==> config.mk <==
export PLATFORM = asap7
export DESIGN_NAME = master_controller
export DESIGN_NICKNAME = d
export VERILOG_FILES = /design/src/rtl/master_controller.sv
export SDC_FILE = /design/constraint.sdc
export NUM_CORES = 1
export LEC_CHECK = 0
export BUFFER_PORTS_ARGS = -buffer_cell BUFx2_ASAP7_75t_R
export CAP_MARGIN = 30
export CORE_ASPECT_RATIO = 0.7
export CORE_MARGIN = 3
export CORE_UTILIZATION = 59
export CORNER = WC
export DETAILED_ROUTE_END_ITERATION = 6
export PLACE_DENSITY = 0.84
export SYNTH_ARGS = -nofsm -noshare
export SYNTH_HDL_FRONTEND = slang
export SYNTH_SLANG_ARGS = --single-unit
==> constraint.sdc <==
# times in ps, capacitances in fF
create_clock -name clk -period 730 [get_ports clk]
set_clock_uncertainty 5 [all_clocks]
set_input_delay 219 -clock clk [delete_from_list [all_inputs] [get_ports clk]]
set_output_delay 219 -clock clk [all_outputs]
set_load 0.5 [all_outputs]
==> src/rtl/master_controller.sv <==
// Single-master I2C bus engine: START, address, data bytes, ACK/NACK and STOP on open-drain SCL/SDA.
// Optional MASTER_CLK_STRETCH_EN: Q2 waits for the observed SCL to go high (slave clock stretching).
module master_controller #(
  parameter int CLK_DIV = 250
) (
  input  logic       clk,
  input  logic       rst,
  input  logic       cmd_start,
  input  logic [6:0] cmd_addr,
  input  logic       cmd_rw,
  input  logic [7:0] cmd_count,
  input  logic [7:0] TX_data,
  input  logic       TX_fifo_empty,
  output logic       TX_read_enable_master,
  input  logic       RX_fifo_full,
  output logic [7:0] RX_data,
  output logic       RX_write_enable_master,
  input  logic       SDA_sync,
  input  logic       SCL_sync,
  output logic       SCL_out,
  output logic       SDA_out,
  output logic       busy_master,
  output logic       done,
  output logic       ack_error_set_master
);

  localparam int CW = $clog2(CLK_DIV);
  localparam logic [CW-1:0] CNT_LAST = CW'(CLK_DIV - 1);

  typedef enum logic [3:0] {
    IDLE, START, ADDR, ADDR_ACK, TX_LOAD, TX_BYTE, TX_ACK,
    RX_BYTE, RX_STORE, RX_ACK, STOP, DONE
  } state_t;

  state_t        state;
  logic [CW-1:0] cnt;
  logic [1:0]    q;
  logic [2:0]    bit_cnt;
  logic [7:0]    shift;
  logic [7:0]    byte_cnt;
  logic          rw;
  logic          sample;
  logic          slot_state;
  logic          stretch;
  logic          q_end;
  logic          slot_end;

  // Only bit-slot states run the quarter counter; TX_LOAD/RX_STORE freeze it with SCL low.
  assign slot_state = (state == START) || (state == ADDR) || (state == ADDR_ACK) ||
                      (state == TX_BYTE) || (state == TX_ACK) || (state == RX_BYTE) ||
                      (state == RX_ACK) || (state == STOP);

`ifdef MASTER_CLK_STRETCH_EN
  assign stretch = (q == 2'd2) && (cnt == '0) && !SCL_sync;
`else
  assign stretch = 1'b0 && SCL_sync;
`endif

  assign q_end    = slot_state && !stretch && (cnt == CNT_LAST);
  assign slot_end = q_end && (q == 2'd3);

  always_ff @(posedge clk or posedge rst) begin
    if (rst) begin
      state                  <= IDLE;
      cnt                    <= '0;
      q                      <= 2'd0;
      bit_cnt                <= 3'd0;
      shift                  <= 8'h00;
      byte_cnt               <= 8'h00;
      rw                     <= 1'b0;
      sample                 <= 1'b1;
      SCL_out                <= 1'b1;
      SDA_out                <= 1'b1;
      busy_master            <= 1'b0;
      done                   <= 1'b0;
      ack_error_set_master   <= 1'b0;
      TX_read_enable_master  <= 1'b0;
      RX_write_enable_master <= 1'b0;
      RX_data                <= 8'h00;
    end else begin
      TX_read_enable_master  <= 1'b0;
      RX_write_enable_master <= 1'b0;
      ack_error_set_master   <= 1'b0;
      done                   <= 1'b0;

      if (slot_state && !stretch) cnt <= q_end ? '0 : cnt + 1'b1;
      if (q_end) q <= q + 2'd1;
      if (q_end && q == 2'd1) begin
        SCL_out <= 1'b1;
        if (state == START) SDA_out <= 1'b0;
      end
      if (q_end && q == 2'd2) begin
        sample <= SDA_sync;
        if (state == RX_BYTE) shift <= {shift[6:0], SDA_sync};
        if (state == STOP) SDA_out <= 1'b1;
      end

      case (state)
        IDLE: if (cmd_start) begin
          state       <= START;
          busy_master <= 1'b1;
          shift       <= {cmd_addr, cmd_rw};
          rw          <= cmd_rw;
          byte_cnt    <= cmd_count;
          cnt         <= '0;
          q           <= 2'd0;
          bit_cnt     <= 3'd0;
          SCL_out     <= 1'b1;
          SDA_out     <= 1'b1;
        end
        START: if (slot_end) begin
          state   <= ADDR;
          SCL_out <= 1'b0;
          SDA_out <= shift[7];
          bit_cnt <= 3'd0;
        end
        ADDR, TX_BYTE: if (slot_end) begin
          SCL_out <= 1'b0;
          if (bit_cnt == 3'd7) begin
            state   <= (state == ADDR) ? ADDR_ACK : TX_ACK;
            SDA_out <= 1'b1;
          end else begin
            bit_cnt <= bit_cnt + 3'd1;
            shift   <= {shift[6:0], 1'b0};
            SDA_out <= shift[6];
          end
        end
        ADDR_ACK: if (slot_end) begin
          SCL_out <= 1'b0;
          if (sample) begin
            ack_error_set_master <= 1'b1;
            state                <= STOP;
            SDA_out              <= 1'b0;
          end else if (byte_cnt == 8'd0) begin
            state   <= STOP;
            SDA_out <= 1'b0;
          end else if (rw) begin
            state   <= RX_BYTE;
            SDA_out <= 1'b1;
            bit_cnt <= 3'd0;
          end else begin
            state <= TX_LOAD;
          end
        end
        TX_LOAD: if (!TX_fifo_empty) begin
          shift                 <= TX_data;
          TX_read_enable_master <= 1'b1;
          SDA_out               <= TX_data[7];
          bit_cnt               <= 3'd0;
          state                 <= TX_BYTE;
        end
        TX_ACK: if (slot_end) begin
          SCL_out <= 1'b0;
          if (sample) begin
            ack_error_set_master <= 1'b1;
            state                <= STOP;
            SDA_out              <= 1'b0;
          end else begin
            byte_cnt <= byte_cnt - 8'd1;
            if (byte_cnt == 8'd1) begin
              state   <= STOP;
              SDA_out <= 1'b0;
            end else begin
              state <= TX_LOAD;
            end
          end
        end
        RX_BYTE: if (slot_end) begin
          SCL_out <= 1'b0;
          if (bit_cnt != 3'd7) begin
            bit_cnt <= bit_cnt + 3'd1;
          end else if (!RX_fifo_full) begin
            RX_data                <= shift;
            RX_write_enable_master <= 1'b1;
            SDA_out                <= (byte_cnt == 8'd1);
            state                  <= RX_ACK;
          end else begin
            state <= RX_STORE;
          end
        end
        RX_STORE: if (!RX_fifo_full) begin
          RX_data                <= shift;
          RX_write_enable_master <= 1'b1;
          SDA_out                <= (byte_cnt == 8'd1);
          state                  <= RX_ACK;
        end
        RX_ACK: if (slot_end) begin
          SCL_out  <= 1'b0;
          byte_cnt <= byte_cnt - 8'd1;
          if (byte_cnt == 8'd1) begin
            state   <= STOP;
            SDA_out <= 1'b0;
          end else begin
            state   <= RX_BYTE;
            SDA_out <= 1'b1;
            bit_cnt <= 3'd0;
          end
        end
        STOP: if (slot_end) begin
          state <= DONE;
          done  <= 1'b1;
        end
        DONE: begin
          state       <= IDLE;
          busy_master <= 1'b0;
        end
        default: state <= IDLE;
      endcase
    end
  end

endmodule
==> results of run 1 <==
==> layer usage <==
layer  up-vias  global-route usage  wire (um)  part of all wire
M1        1428                   -          -                 -
M2        2086              0.1363        400              0.37
M3         326              0.1002        466              0.43
M4          59             0.02245        162              0.15
M5           4             0.01938         59             0.054
M6           0                   0          0                 0
M7           -                   0          0                 0
==> where the power goes <==
| part | switching [mW] | total, mW | internal, mW |
|---|---|---|---|
| Combinational | 0.0999 | 0.197 | 0.0965 |
| Clock | 0.0237 | 0.0362 | 0.0125 |
| Sequential | 0.0248 | 0.118 | 0.0931 |
| Total | 0.148 | 0.351 | 0.202 |
==> sequential cells by signal (all words and copies together) (netlist names) <==
signal / flops
RX_data: 8
RX_write_enable_master: 1
SCL_out: 1
SDA_out: 1
TX_read_enable_master: 1
ack_error_set_master: 1
bit_cnt: 3
busy_master: 1
byte_cnt: 8
cnt: 8
done: 1
q: 2
rw: 1
sample: 1
shift: 8
state: 4
==> cell type report <==
cell class | count | share of cell area
well taps | 54 | 0.02852
multi-input cells | 250 | 0.4653
flip-flops and latches | 50 | 0.3433
clock buffers | 5 | 0.009242
inverters | 47 | 0.03750
tie cells | 50 | 0.03961
repair buffers | 50 | 0.06628
clock inverters | 3 | 0.01030
==> through the flow <==
stage	power (mW)	setup WS, ps	std cells	util
after detailed placement	0.3151	143.1	501	0.6910
after global placement	0.3109	146.3	501	0.6910
after CTS	0.3504	136.6	509	0.7048
final	0.3511	130.6	509	0.7048
after global routing	0.3663	114.8	509	0.7048
after floorplan	0.2881	191.6	414	-
==> kinds of logic (layout without fill, tap and decap cells) <==
family          after synthesis  count (layout)  synth area share
compound gates              116             116            0.2705
xor+xnor                      4               4           0.01333
buf+inv                      64             105           0.07149
flops                        50              50            0.3938
other cells                   1              50         0.0009088
simple gates                130             130            0.2499
==> Yosys cell counts, drive strengths merged <==
| cell type | count | area share |
|---|---|---|
| NOR3 | 1 | 0.0033 |
| AND4 | 10 | 0.022 |
| BUF | 17 | 0.029 |
| OAI22 | 2 | 0.0061 |
| INV | 47 | 0.043 |
| AOI21 | 13 | 0.032 |
| OA31 | 1 | 0.0045 |
| OR3 | 28 | 0.051 |
| NAND2 | 22 | 0.040 |
| OR4 | 7 | 0.015 |
| AO32 | 6 | 0.015 |
| AND3 | 17 | 0.031 |
| NAND3 | 1 | 0.0033 |
| OA211 | 4 | 0.0097 |
| DFFASRHQN | 50 | 0.39 |
| TIEHI | 1 | 0.00091 |
| OA21 | 22 | 0.047 |
| AND2 | 21 | 0.038 |
| AO222 | 8 | 0.029 |
| OR5 | 3 | 0.0073 |
| AO33 | 1 | 0.0030 |
| AO221 | 4 | 0.012 |
| OR2 | 8 | 0.015 |
| AO21 | 39 | 0.072 |
| OAI21 | 11 | 0.027 |
| NOR2 | 10 | 0.019 |
| AND5 | 2 | 0.0048 |
| AOI22 | 3 | 0.0091 |
| XNOR2 | 1 | 0.0033 |
| AO22 | 2 | 0.0055 |
| XOR2 | 3 | 0.010 |
==> worst max-delay path, stage by stage (launching register included) <==
cell,delay (ps)
DFFASRHQNx1,147
BUFx2,70
AND3x1,57
AND3x1,97
AO21x1,114
AND3x1,57
OR3x1,26
==> how the worst max path moves through the flow <==
| stage | from | endpoint | slack [ps] | cells after the start |
|---|---|---|---|---|
| after global routing | state[0]$_DFFE_PP0P_ | byte_cnt[2]$_DFFE_PP0P_ | 115 | 6 |
| after detailed placement | state[0]$_DFFE_PP0P_ | bit_cnt[0]$_DFFE_PP0P_ | 143 | 7 |
| after floorplan | cnt[4]$_DFF_PP0_ | bit_cnt[0]$_DFFE_PP0P_ | 192 | 8 |
| after global placement | state[0]$_DFFE_PP0P_ | bit_cnt[0]$_DFFE_PP0P_ | 146 | 7 |
| final | state[0]$_DFFE_PP0P_ | byte_cnt[0]$_DFFE_PP0P_ | 131 | 6 |
| after CTS | state[0]$_DFFE_PP0P_ | SDA_out$_DFF_PP1_ | 137 | 7 |
==> run_summary.xml, run 1 <==
<?xml version="1.0" encoding="UTF-8"?>
<metrics>
  <group name="clocking">
    <metric name="hold_buffers" unit="">0</metric>
    <metric name="clkSinkCount" unit="">50</metric>
    <metric name="cts_buffers" unit="">5</metric>
    <metric name="clk_pin_slew_worst_paths" unit="ps">50</metric>
    <metric name="clk_latency" unit="ps">89</metric>
    <metric name="cts-resized-gates" unit="">0</metric>
    <metric name="post_cts.repair.setup_buffers" unit="">0</metric>
    <metric name="htreeDepth" unit="">2</metric>
    <metric name="cts_tree" unit="">done</metric>
    <metric name="cts-root-buf" unit="">BUFx4</metric>
    <metric name="cts_buffer_depth" unit="">2</metric>
  </group>
  <group name="finish">
    <metric name="final_cell_mix" unit="">DFFASRHQNx1 (50), TIEHIx1 (50), BUFx2 (49)</metric>
    <metric name="fraction_of_final_layout_cells_sized_beyond_drive_strength_1" unit="">0.2967</metric>
    <metric name="area.sequential" unit="um^2">18.95</metric>
    <metric name="growth_of_design_area_from_synthesis_to_finish" unit="%">14.72</metric>
    <metric name="multi_input_logic_area" unit="um^2">25.69</metric>
    <metric name="finish.net_count" unit="">485</metric>
    <metric name="postLayoutCellArea" unit="um^2">55.21</metric>
    <metric name="num_antenna_cells" unit="">0</metric>
    <metric name="num-fill-cells" unit="">434</metric>
  </group>
  <group name="detailed_routing">
    <metric name="num_vias" unit="">3903</metric>
    <metric name="routed_wire_length_per_instance" unit="um">2.139</metric>
    <metric name="number_of_detailed_route_iterations_in_the_first_pass" unit="">4</metric>
    <metric name="detail-route-antenna-nets" unit="">0</metric>
    <metric name="drcViolationCount" unit="">0</metric>
    <metric name="route.final.wire_length" unit="mm">1.089</metric>
    <metric name="drt-initial-drc-count" unit="">160</metric>
    <metric name="viasPerCell" unit="">7.668</metric>
  </group>
  <group name="timing">
    <metric name="hold_viol_final" unit="">0</metric>
    <metric name="timing.setup.tns" unit="ps">0</metric>
    <metric name="max_freq" unit="MHz">1668</metric>
    <metric name="setup_viol" unit="">0</metric>
    <metric name="finalHoldWorstSlack" unit="ps">88.47</metric>
    <metric name="timing.max_slew.rel_slack" unit="">0.4075</metric>
    <metric name="fin_crit_sh" unit="">0.8210</metric>
    <metric name="final_max_slew_viol_count" unit="">0</metric>
    <metric name="unrepaired_setup_endpoints_after_global_routing" unit="">false</metric>
    <metric name="timing.final.crit_period" unit="ps">599.4</metric>
    <metric name="transition_time_at_the_pin_with_the_least_slew_margin" unit="ps">189.6</metric>
  </group>
  <group name="logic_synthesis">
    <metric name="syn_area" unit="um^2">48.13</metric>
    <metric name="ys.warnings.count" unit="">1</metric>
    <metric name="syn_area_per_cell" unit="um^2">0.1319</metric>
    <metric name="yosys_register_bits" unit="">50</metric>
    <metric name="synthesis.instances" unit="">365</metric>
    <metric name="synth.distinct_cells" unit="">37</metric>
    <metric name="seq_area_frac_synth" unit="">0.3938</metric>
  </group>
  <group name="setup_path">
    <metric name="r2r_setup_slack" unit="ps">131</metric>
    <metric name="worst_ep_required_time" unit="ps">790</metric>
    <metric name="end_kind" unit="">register</metric>
    <metric name="critPathKind" unit="">register to register</metric>
    <metric name="crit_path_start_kind" unit="">register</metric>
    <metric name="rr_startpoint" unit="">state[0]$_DFFE_PP0P_</metric>
    <metric name="crit_fanout" unit="">13</metric>
    <metric name="reg2reg_depth" unit="">6</metric>
    <metric name="crit-reg2reg-capture" unit="">byte_cnt[0]$_DFFE_PP0P_</metric>
    <metric name="worst-endpoint-arrival" unit="ps">659</metric>
  </group>
  <group name="run_status">
    <metric name="outcome" unit="">finished clean</metric>
  </group>
  <group name="floorplan">
    <metric name="placeableCoreArea" unit="um^2">78.34</metric>
    <metric name="die_area" unit="um^2">227.7</metric>
    <metric name="top_level_ports" unit="">46</metric>
    <metric name="die_height" unit="um">13.56</metric>
    <metric name="die_x" unit="um">16.80</metric>
    <metric name="starting_density" unit="">0.6144</metric>
    <metric name="fp-row-count" unit="">27</metric>
  </group>
  <group name="min_path">
    <metric name="worstHoldPathCells" unit="">1</metric>
    <metric name="worstHoldStart" unit="">byte_cnt[4]$_DFFE_PP0P_</metric>
    <metric name="whs_endpoint" unit="">byte_cnt[4]$_DFFE_PP0P_</metric>
    <metric name="worst_hold_path_type" unit="">register to register</metric>
  </group>
  <group name="placement">
    <metric name="port_buf_inserts" unit="">44</metric>
    <metric name="placement.cell_area" unit="um^2">54.14</metric>
    <metric name="place.gp.congestion" unit="">0.5821</metric>
    <metric name="hpwl" unit="um">849.1</metric>
  </group>
  <group name="grt">
    <metric name="grt.total_usage" unit="">0.05701</metric>
    <metric name="grt_pass1_wl" unit="mm">1.704</metric>
    <metric name="global_route.overflow_total" unit="">0</metric>
    <metric name="largest_net_degree_at_the_start_of_global_routing" unit="">29</metric>
    <metric name="vias_in_the_first_global_route" unit="">3402</metric>
  </group>
  <group name="power_and_ir_drop">
    <metric name="worst_ir_drop_vdd" unit="uV">2681</metric>
    <metric name="power_density" unit="nW/um^2">6359</metric>
    <metric name="leakagePower" unit="nW">534.3</metric>
  </group>
  <group name="flow_run">
    <metric name="maxCapViolCount" unit="">0</metric>
  </group>
</metrics>
No activity file was read; power rests on OpenSTA's default activity.
==> run 2: changes to the inputs <==
--- a/config.mk
+++ b/config.mk
@@ -9,10 +9,10 @@
 export CAP_MARGIN = 30
 export CORE_ASPECT_RATIO = 0.7
 export CORE_MARGIN = 3
-export CORE_UTILIZATION = 59
+export CORE_UTILIZATION = 53
 export CORNER = WC
 export DETAILED_ROUTE_END_ITERATION = 6
-export PLACE_DENSITY = 0.84
+export PLACE_DENSITY = 0.8
 export SYNTH_ARGS = -nofsm -noshare
 export SYNTH_HDL_FRONTEND = slang
 export SYNTH_SLANG_ARGS = --single-unit
==> constraint.sdc (replaced) <==
# times in ps, capacitances in fF
create_clock -name clk -period 530 [get_ports clk]
set_clock_uncertainty 5 [all_clocks]
set_input_delay 159 -clock clk [delete_from_list [all_inputs] [get_ports clk]]
set_output_delay 159 -clock clk [all_outputs]
set_load 0.5 [all_outputs]
==> run 2 against run 1 <==
Worst setup slack worse by 120 ps. Sequential share of layout area down 1.8 points. First-iteration DRC count down 12%. Sequential power up 31%. Die area up 6.7%. Wire length up 4.2%. Maximum frequency up 16%. Non-clock buffer count up 37. Power up 47%. Hold slack worse by 2.1 ps. Final area up 5.5%. Cell count up 7.7%.
==> run_summary.xml, run 2 (synthesized netlist as in run 1, its figures left out) <==
<?xml version="1.0" encoding="UTF-8"?>
<metrics>
  <group name="finish">
    <metric name="multi_input_logic_area" unit="um^2">25.91</metric>
    <metric name="growth_of_design_area_from_synthesis_to_finish" unit="%">20.99</metric>
    <metric name="final_cell_mix" unit="">BUFx2 (81), DFFASRHQNx1 (50), TIEHIx1 (50)</metric>
    <metric name="layout.core_utilization" unit="">0.6793</metric>
    <metric name="num-fill-cells" unit="">480</metric>
    <metric name="fraction_of_final_layout_cells_sized_beyond_drive_strength_1" unit="">0.3577</metric>
    <metric name="finish.net_count" unit="">522</metric>
    <metric name="num_antenna_cells" unit="">0</metric>
    <metric name="area.sequential" unit="um^2">18.95</metric>
    <metric name="mostFrequentLayoutCell" unit="">BUFx2</metric>
  </group>
  <group name="clocking">
    <metric name="clk_latency" unit="ps">85</metric>
    <metric name="cts_buffers" unit="">5</metric>
    <metric name="cts-root-buf" unit="">BUFx4</metric>
    <metric name="cts_tree" unit="">done</metric>
    <metric name="clk_pin_slew_worst_paths" unit="ps">45</metric>
    <metric name="cts_buffer_depth" unit="">2</metric>
    <metric name="clkSinkCount" unit="">50</metric>
    <metric name="htreeDepth" unit="">2</metric>
  </group>
  <group name="floorplan">
    <metric name="fp-row-count" unit="">28</metric>
    <metric name="die_x" unit="um">17.39</metric>
    <metric name="starting_density" unit="">0.5614</metric>
    <metric name="die_height" unit="um">13.97</metric>
    <metric name="top_level_ports" unit="">46</metric>
    <metric name="placeableCoreArea" unit="um^2">85.73</metric>
    <metric name="die_area" unit="um^2">243.0</metric>
  </group>
  <group name="timing">
    <metric name="timing.final.crit_period" unit="ps">518.4</metric>
    <metric name="final.setup.worst_slack" unit="ps">11.62</metric>
    <metric name="timing.max_slew.rel_slack" unit="">0.3432</metric>
    <metric name="transition_time_at_the_pin_with_the_least_slew_margin" unit="ps">210.2</metric>
    <metric name="hold_viol_final" unit="">0</metric>
    <metric name="final_max_slew_viol_count" unit="">0</metric>
    <metric name="unrepaired_setup_endpoints_after_global_routing" unit="">true</metric>
    <metric name="finalHoldWorstSlack" unit="ps">86.40</metric>
    <metric name="max_freq" unit="MHz">1929</metric>
    <metric name="setup_viol" unit="">0</metric>
    <metric name="fin_crit_sh" unit="">0.9781</metric>
  </group>
  <group name="detailed_routing">
    <metric name="drt-initial-drc-count" unit="">141</metric>
    <metric name="detail-route-antenna-nets" unit="">0</metric>
    <metric name="routed_wire_length_per_instance" unit="um">2.071</metric>
    <metric name="drcViolationCount" unit="">0</metric>
    <metric name="viasPerCell" unit="">7.405</metric>
    <metric name="num_vias" unit="">4058</metric>
    <metric name="route.final.wire_length" unit="mm">1.135</metric>
    <metric name="number_of_detailed_route_iterations_in_the_first_pass" unit="">4</metric>
  </group>
  <group name="setup_path">
    <metric name="reg2reg_depth" unit="">6</metric>
    <metric name="crit_fanout" unit="">10</metric>
    <metric name="cp_slowest_stage_delay" unit="ps">104</metric>
    <metric name="r2r_setup_slack" unit="ps">12</metric>
    <metric name="critical-path-slowest-cell" unit="">DFFASRHQNx1</metric>
    <metric name="crit-reg2reg-capture" unit="">RX_data[3]$_DFFE_PP0P_</metric>
    <metric name="worst-endpoint-arrival" unit="ps">574</metric>
    <metric name="critical_path_source" unit="">cnt[4]$_DFF_PP0_</metric>
    <metric name="worst_ep_required_time" unit="ps">585</metric>
    <metric name="crit_path_start_kind" unit="">register</metric>
    <metric name="timing.critical_path.mode_cell" unit="">OA21x2</metric>
    <metric name="crit_chain" unit="">OR4x1 &gt; OR4x2 &gt; OR3x2 &gt; OA21x2 &gt; NOR2x2 &gt; OA21x2</metric>
    <metric name="rr_startpoint" unit="">cnt[4]$_DFF_PP0_</metric>
    <metric name="crit_family" unit="">simple AND/OR/NAND/NOR gates</metric>
    <metric name="critPathKind" unit="">register to register</metric>
    <metric name="end_kind" unit="">register</metric>
    <metric name="cp.buffers_inverters" unit="">0</metric>
  </group>
  <group name="placement">
    <metric name="dpl_worst_slack" unit="ps">-4.548</metric>
    <metric name="hpwl" unit="um">898.9</metric>
    <metric name="place.gp.congestion" unit="">0.5495</metric>
    <metric name="port_buf_inserts" unit="">44</metric>
  </group>
  <group name="min_path">
    <metric name="worstHoldPathCells" unit="">1</metric>
    <metric name="worst_hold_path_type" unit="">register to register</metric>
    <metric name="whs_endpoint" unit="">byte_cnt[4]$_DFFE_PP0P_</metric>
    <metric name="worstHoldStart" unit="">byte_cnt[4]$_DFFE_PP0P_</metric>
  </group>
  <group name="grt">
    <metric name="largest_net_degree_at_the_start_of_global_routing" unit="">29</metric>
    <metric name="global_route.overflow_total" unit="">0</metric>
    <metric name="vias_in_the_first_global_route" unit="">3492</metric>
    <metric name="grt.total_usage" unit="">0.05541</metric>
    <metric name="grt_pass1_wl" unit="mm">1.763</metric>
  </group>
  <group name="power_and_ir_drop">
    <metric name="power_density" unit="nW/um^2">8858</metric>
    <metric name="finalPower" unit="mW">0.5158</metric>
    <metric name="leakagePower" unit="nW">597.9</metric>
    <metric name="worst_ir_drop_vdd" unit="uV">2443</metric>
  </group>
  <group name="run_status">
    <metric name="outcome" unit="">finished clean</metric>
  </group>
  <group name="flow_run">
    <metric name="maxCapViolCount" unit="">0</metric>
  </group>
</metrics>
==> run 2: metrics by stage <==
stage | TNS, ps | instances | cell area (um^2)
global placement | 0 | 536 | 56.80
finish | 0 | 548 | 58.23
detailed placement | -4.548 | 536 | 56.80
CTS | 0 | 544 | 57.77
global route | -0.6213 | 548 | 58.23
floorplan | -5.528 | 414 | 50.34
==> run 2: worst max-delay path by stage <==
stage / endpoint / cells after the start
2_1_floorplan: bit_cnt[0]$_DFFE_PP0P_ / 8
3_3_place_gp: byte_cnt[0]$_DFFE_PP0P_ / 9
3_5_place_dp: byte_cnt[0]$_DFFE_PP0P_ / 9
4_1_cts: RX_data[3]$_DFFE_PP0P_ / 6
5_1_grt: shift[3]$_DFF_PP0_ / 8
6_report: RX_data[3]$_DFFE_PP0P_ / 6
==> run 2: timing repair <==
action                     in CTS  in global routing
hold endpoints to repair        0                  0
pin swaps                       0                  5
gates resized for setup         3                  3
setup buffers                   0                  4
hold buffers                    0                  0
setup endpoints to repair       1                 23
==> run 2: metal layers <==
metal / routed length, um / GRT usage / share of wire
M5: 59 / 0.01864 / 0.052
M3: 481 / 0.09597 / 0.42
M7: 0 / 0 / 0
M6: 0 / 0 / 0
M2: 454 / 0.1377 / 0.40
M4: 139 / 0.01768 / 0.12
==> run 2: final cells by class <==
| cell class | instances | share of cell area |
|---|---|---|
| Multi-Input combinational cell | 250 | 0.4449 |
| Tap cell | 56 | 0.02804 |
| Timing Repair Buffer | 87 | 0.1129 |
| Tie cell | 50 | 0.03756 |
| Sequential cell | 50 | 0.3255 |
| Clock inverter | 2 | 0.003505 |
| Inverter | 47 | 0.03580 |
| Clock buffer | 6 | 0.01177 |
==> run 2: power by group <==
| group | switching [mW] | total [mW] | internal, mW |
|---|---|---|---|
| sequential | 0.0256 | 0.154 | 0.128 |
| clock | 0.0298 | 0.0502 | 0.0203 |
| combinational | 0.156 | 0.312 | 0.155 |
==> run 3: changes to the inputs <==
--- a/config.mk
+++ b/config.mk
@@ -9,10 +9,12 @@
 export CAP_MARGIN = 30
 export CORE_ASPECT_RATIO = 0.7
 export CORE_MARGIN = 3
-export CORE_UTILIZATION = 53
+export CORE_UTILIZATION = 54
 export CORNER = WC
+export CTS_BUF_LIST = BUFx2_ASAP7_75t_R
 export DETAILED_ROUTE_END_ITERATION = 6
-export PLACE_DENSITY = 0.8
+export PLACE_DENSITY = 0.81
+export SLEW_MARGIN = 30
 export SYNTH_ARGS = -nofsm -noshare
 export SYNTH_HDL_FRONTEND = slang
 export SYNTH_SLANG_ARGS = --single-unit
==> run 3 against run 2 <==
Combinational power rose by 1%. Largest cell class unchanged. Wire length rose by 0.44%. Core utilization rose by 0.60 points. Maximum frequency fell by 1.5%. Clock power fell by 21%.
==> run_summary.xml, run 3 (synthesized netlist as in run 1, its figures left out) <==
<?xml version="1.0" encoding="UTF-8"?>
<metrics>
  <group name="grt">
    <metric name="global_route.overflow_total" unit="">0</metric>
    <metric name="grt_pass1_wl" unit="mm">1.742</metric>
    <metric name="grt.total_usage" unit="">0.05513</metric>
    <metric name="vias_in_the_first_global_route" unit="">3521</metric>
    <metric name="largest_net_degree_at_the_start_of_global_routing" unit="">22</metric>
  </group>
  <group name="detailed_routing">
    <metric name="number_of_detailed_route_iterations_in_the_first_pass" unit="">4</metric>
    <metric name="route.final.wire_length" unit="mm">1.140</metric>
    <metric name="viasPerCell" unit="">7.412</metric>
    <metric name="drcViolationCount" unit="">0</metric>
    <metric name="routed_wire_length_per_instance" unit="um">2.088</metric>
    <metric name="detail-route-antenna-nets" unit="">0</metric>
    <metric name="drt-initial-drc-count" unit="">146</metric>
    <metric name="num_vias" unit="">4047</metric>
  </group>
  <group name="setup_path">
    <metric name="cp_slowest_stage_delay" unit="ps">113</metric>
    <metric name="end_kind" unit="">register</metric>
    <metric name="crit_fanout" unit="">8</metric>
    <metric name="critical-path-slowest-cell" unit="">DFFASRHQNx1</metric>
    <metric name="worst-endpoint-arrival" unit="ps">585</metric>
    <metric name="crit_path_start_kind" unit="">register</metric>
    <metric name="crit_chain" unit="">OR4x1 &gt; OR4x2 &gt; OR3x2 &gt; OAI21x1 &gt; AND4x2 &gt; AND2x4 &gt; AO21x2</metric>
    <metric name="worst_ep_required_time" unit="ps">589</metric>
    <metric name="critPathKind" unit="">register to register</metric>
  </group>
  <group name="clocking">
    <metric name="clkSinkCount" unit="">50</metric>
    <metric name="cts_buffers" unit="">5</metric>
    <metric name="cts_buffer_depth" unit="">2</metric>
    <metric name="htreeDepth" unit="">2</metric>
    <metric name="hold_buffers" unit="">0</metric>
    <metric name="cts_tree" unit="">done</metric>
    <metric name="clk_pin_slew_worst_paths" unit="ps">74</metric>
    <metric name="cts-root-buf" unit="">BUFx2</metric>
    <metric name="clk_latency" unit="ps">90</metric>
  </group>
  <group name="timing">
    <metric name="hold_viol_final" unit="">0</metric>
    <metric name="finalHoldWorstSlack" unit="ps">70.38</metric>
    <metric name="timing.max_slew.rel_slack" unit="">0.5709</metric>
    <metric name="max_freq" unit="MHz">1900</metric>
    <metric name="final.setup.worst_slack" unit="ps">3.776</metric>
    <metric name="fin_crit_sh" unit="">0.9929</metric>
    <metric name="timing.final.crit_period" unit="ps">526.2</metric>
    <metric name="transition_time_at_the_pin_with_the_least_slew_margin" unit="ps">137.3</metric>
    <metric name="setup_viol" unit="">0</metric>
    <metric name="final_max_slew_viol_count" unit="">0</metric>
    <metric name="unrepaired_setup_endpoints_after_global_routing" unit="">true</metric>
  </group>
  <group name="finish">
    <metric name="multi_input_logic_area" unit="um^2">25.79</metric>
    <metric name="finalNonFillerCells" unit="">546</metric>
    <metric name="num-fill-cells" unit="">457</metric>
    <metric name="growth_of_design_area_from_synthesis_to_finish" unit="%">20.90</metric>
    <metric name="finish.net_count" unit="">520</metric>
    <metric name="mostFrequentLayoutCell" unit="">BUFx2</metric>
    <metric name="postLayoutCellArea" unit="um^2">58.19</metric>
    <metric name="num_antenna_cells" unit="">0</metric>
    <metric name="area.sequential" unit="um^2">18.95</metric>
    <metric name="fraction_of_final_layout_cells_sized_beyond_drive_strength_1" unit="">0.3551</metric>
    <metric name="final_cell_mix" unit="">BUFx2 (82), DFFASRHQNx1 (50), TIEHIx1 (50)</metric>
  </group>
  <group name="placement">
    <metric name="hpwl" unit="um">896.1</metric>
    <metric name="dpl_worst_slack" unit="ps">-2.891</metric>
    <metric name="dp_cells" unit="">534</metric>
    <metric name="place.gp.congestion" unit="">0.5636</metric>
    <metric name="port_buf_inserts" unit="">44</metric>
    <metric name="placement.cell_area" unit="um^2">56.95</metric>
  </group>
  <group name="floorplan">
    <metric name="fp-row-count" unit="">28</metric>
    <metric name="placeableCoreArea" unit="um^2">84.91</metric>
    <metric name="die_x" unit="um">17.28</metric>
    <metric name="die_height" unit="um">13.90</metric>
    <metric name="top_level_ports" unit="">46</metric>
    <metric name="die_area" unit="um^2">240.2</metric>
    <metric name="starting_density" unit="">0.5668</metric>
  </group>
  <group name="power_and_ir_drop">
    <metric name="power_density" unit="nW/um^2">8748</metric>
    <metric name="worst_ir_drop_vdd" unit="uV">3676</metric>
    <metric name="leakagePower" unit="nW">595.8</metric>
  </group>
  <group name="flow_run">
    <metric name="maxCapViolCount" unit="">0</metric>
  </group>
  <group name="run_status">
    <metric name="outcome" unit="">finished clean</metric>
  </group>
  <group name="min_path">
    <metric name="worst_hold_path_type" unit="">input port to asynchronous set/reset pin</metric>
  </group>
</metrics>
==> run 3: through the flow <==
step           total power, mW    util  setup TNS, ps
2_1_floorplan           0.3978       -         -5.528
6_report                0.5090  0.6853              0
3_3_place_gp            0.4572  0.6707              0
4_1_cts                 0.5033  0.6822              0
3_5_place_dp            0.4625  0.6707         -4.025
5_1_grt                 0.5284  0.6853         -16.80
==> run 3: final cells by class <==
cell class	instances	area share
clock buffers	5	0.006264
clock inverters	3	0.007767
inverters	47	0.03583
multi-input cells	250	0.4432
flip-flops and latches	50	0.3257
well taps	56	0.02806
tie cells	50	0.03758
repair buffers	85	0.1155
==> run 3: repair_timing <==
item / in CTS / in global routing
setup buffers: 2 / 2
pin swaps: 0 / 7
resized for setup: 1 / 5
setup endpoints to repair: 20 / 20
==> run 3: critical path: cells and delay by family (launching register included) <==
family | cells | cell delay (ps)
AND/OR/NAND/NOR | 5 | 331
flip-flops | 1 | 113
AO/OA/AOI/OAI | 2 | 49
==> run 3: worst paths after layout <==
path / end / cells after the start / slack (ps) / from
setup reg to reg: bit_cnt[0]$_DFFE_PP0P_ / 7 / 4 / cnt[5]$_DFF_PP0_
min in group clk: byte_cnt[5]$_DFFE_PP0P_ / 3 / 79 / cmd_count[5]
setup / recovery: bit_cnt[0]$_DFFE_PP0P_ / 7 / 4 / cnt[5]$_DFF_PP0_
hold / removal: done$_DFF_PP0_ / 2 / 70 / rst
hold reg to reg: byte_cnt[4]$_DFFE_PP0P_ / 1 / 88 / byte_cnt[4]$_DFFE_PP0P_
max in group asynchronous: bit_cnt[0]$_DFFE_PP0P_ / 3 / 300 / rst
==> run 3: power by group <==
part	internal [mW]	total [mW]	switching, mW	leakage [nW]
Combinational	0.159	0.316	0.156	475
Clock	0.0101	0.0399	0.0297	8.37
Sequential	0.128	0.153	0.0248	112
==> run 3: per-layer routing <==
metal	global-route usage	routed length (um)
M2	0.1337	437
M3	0.09384	482
M4	0.01757	142
M5	0.02540	74
M6	0	4
M7	0	0
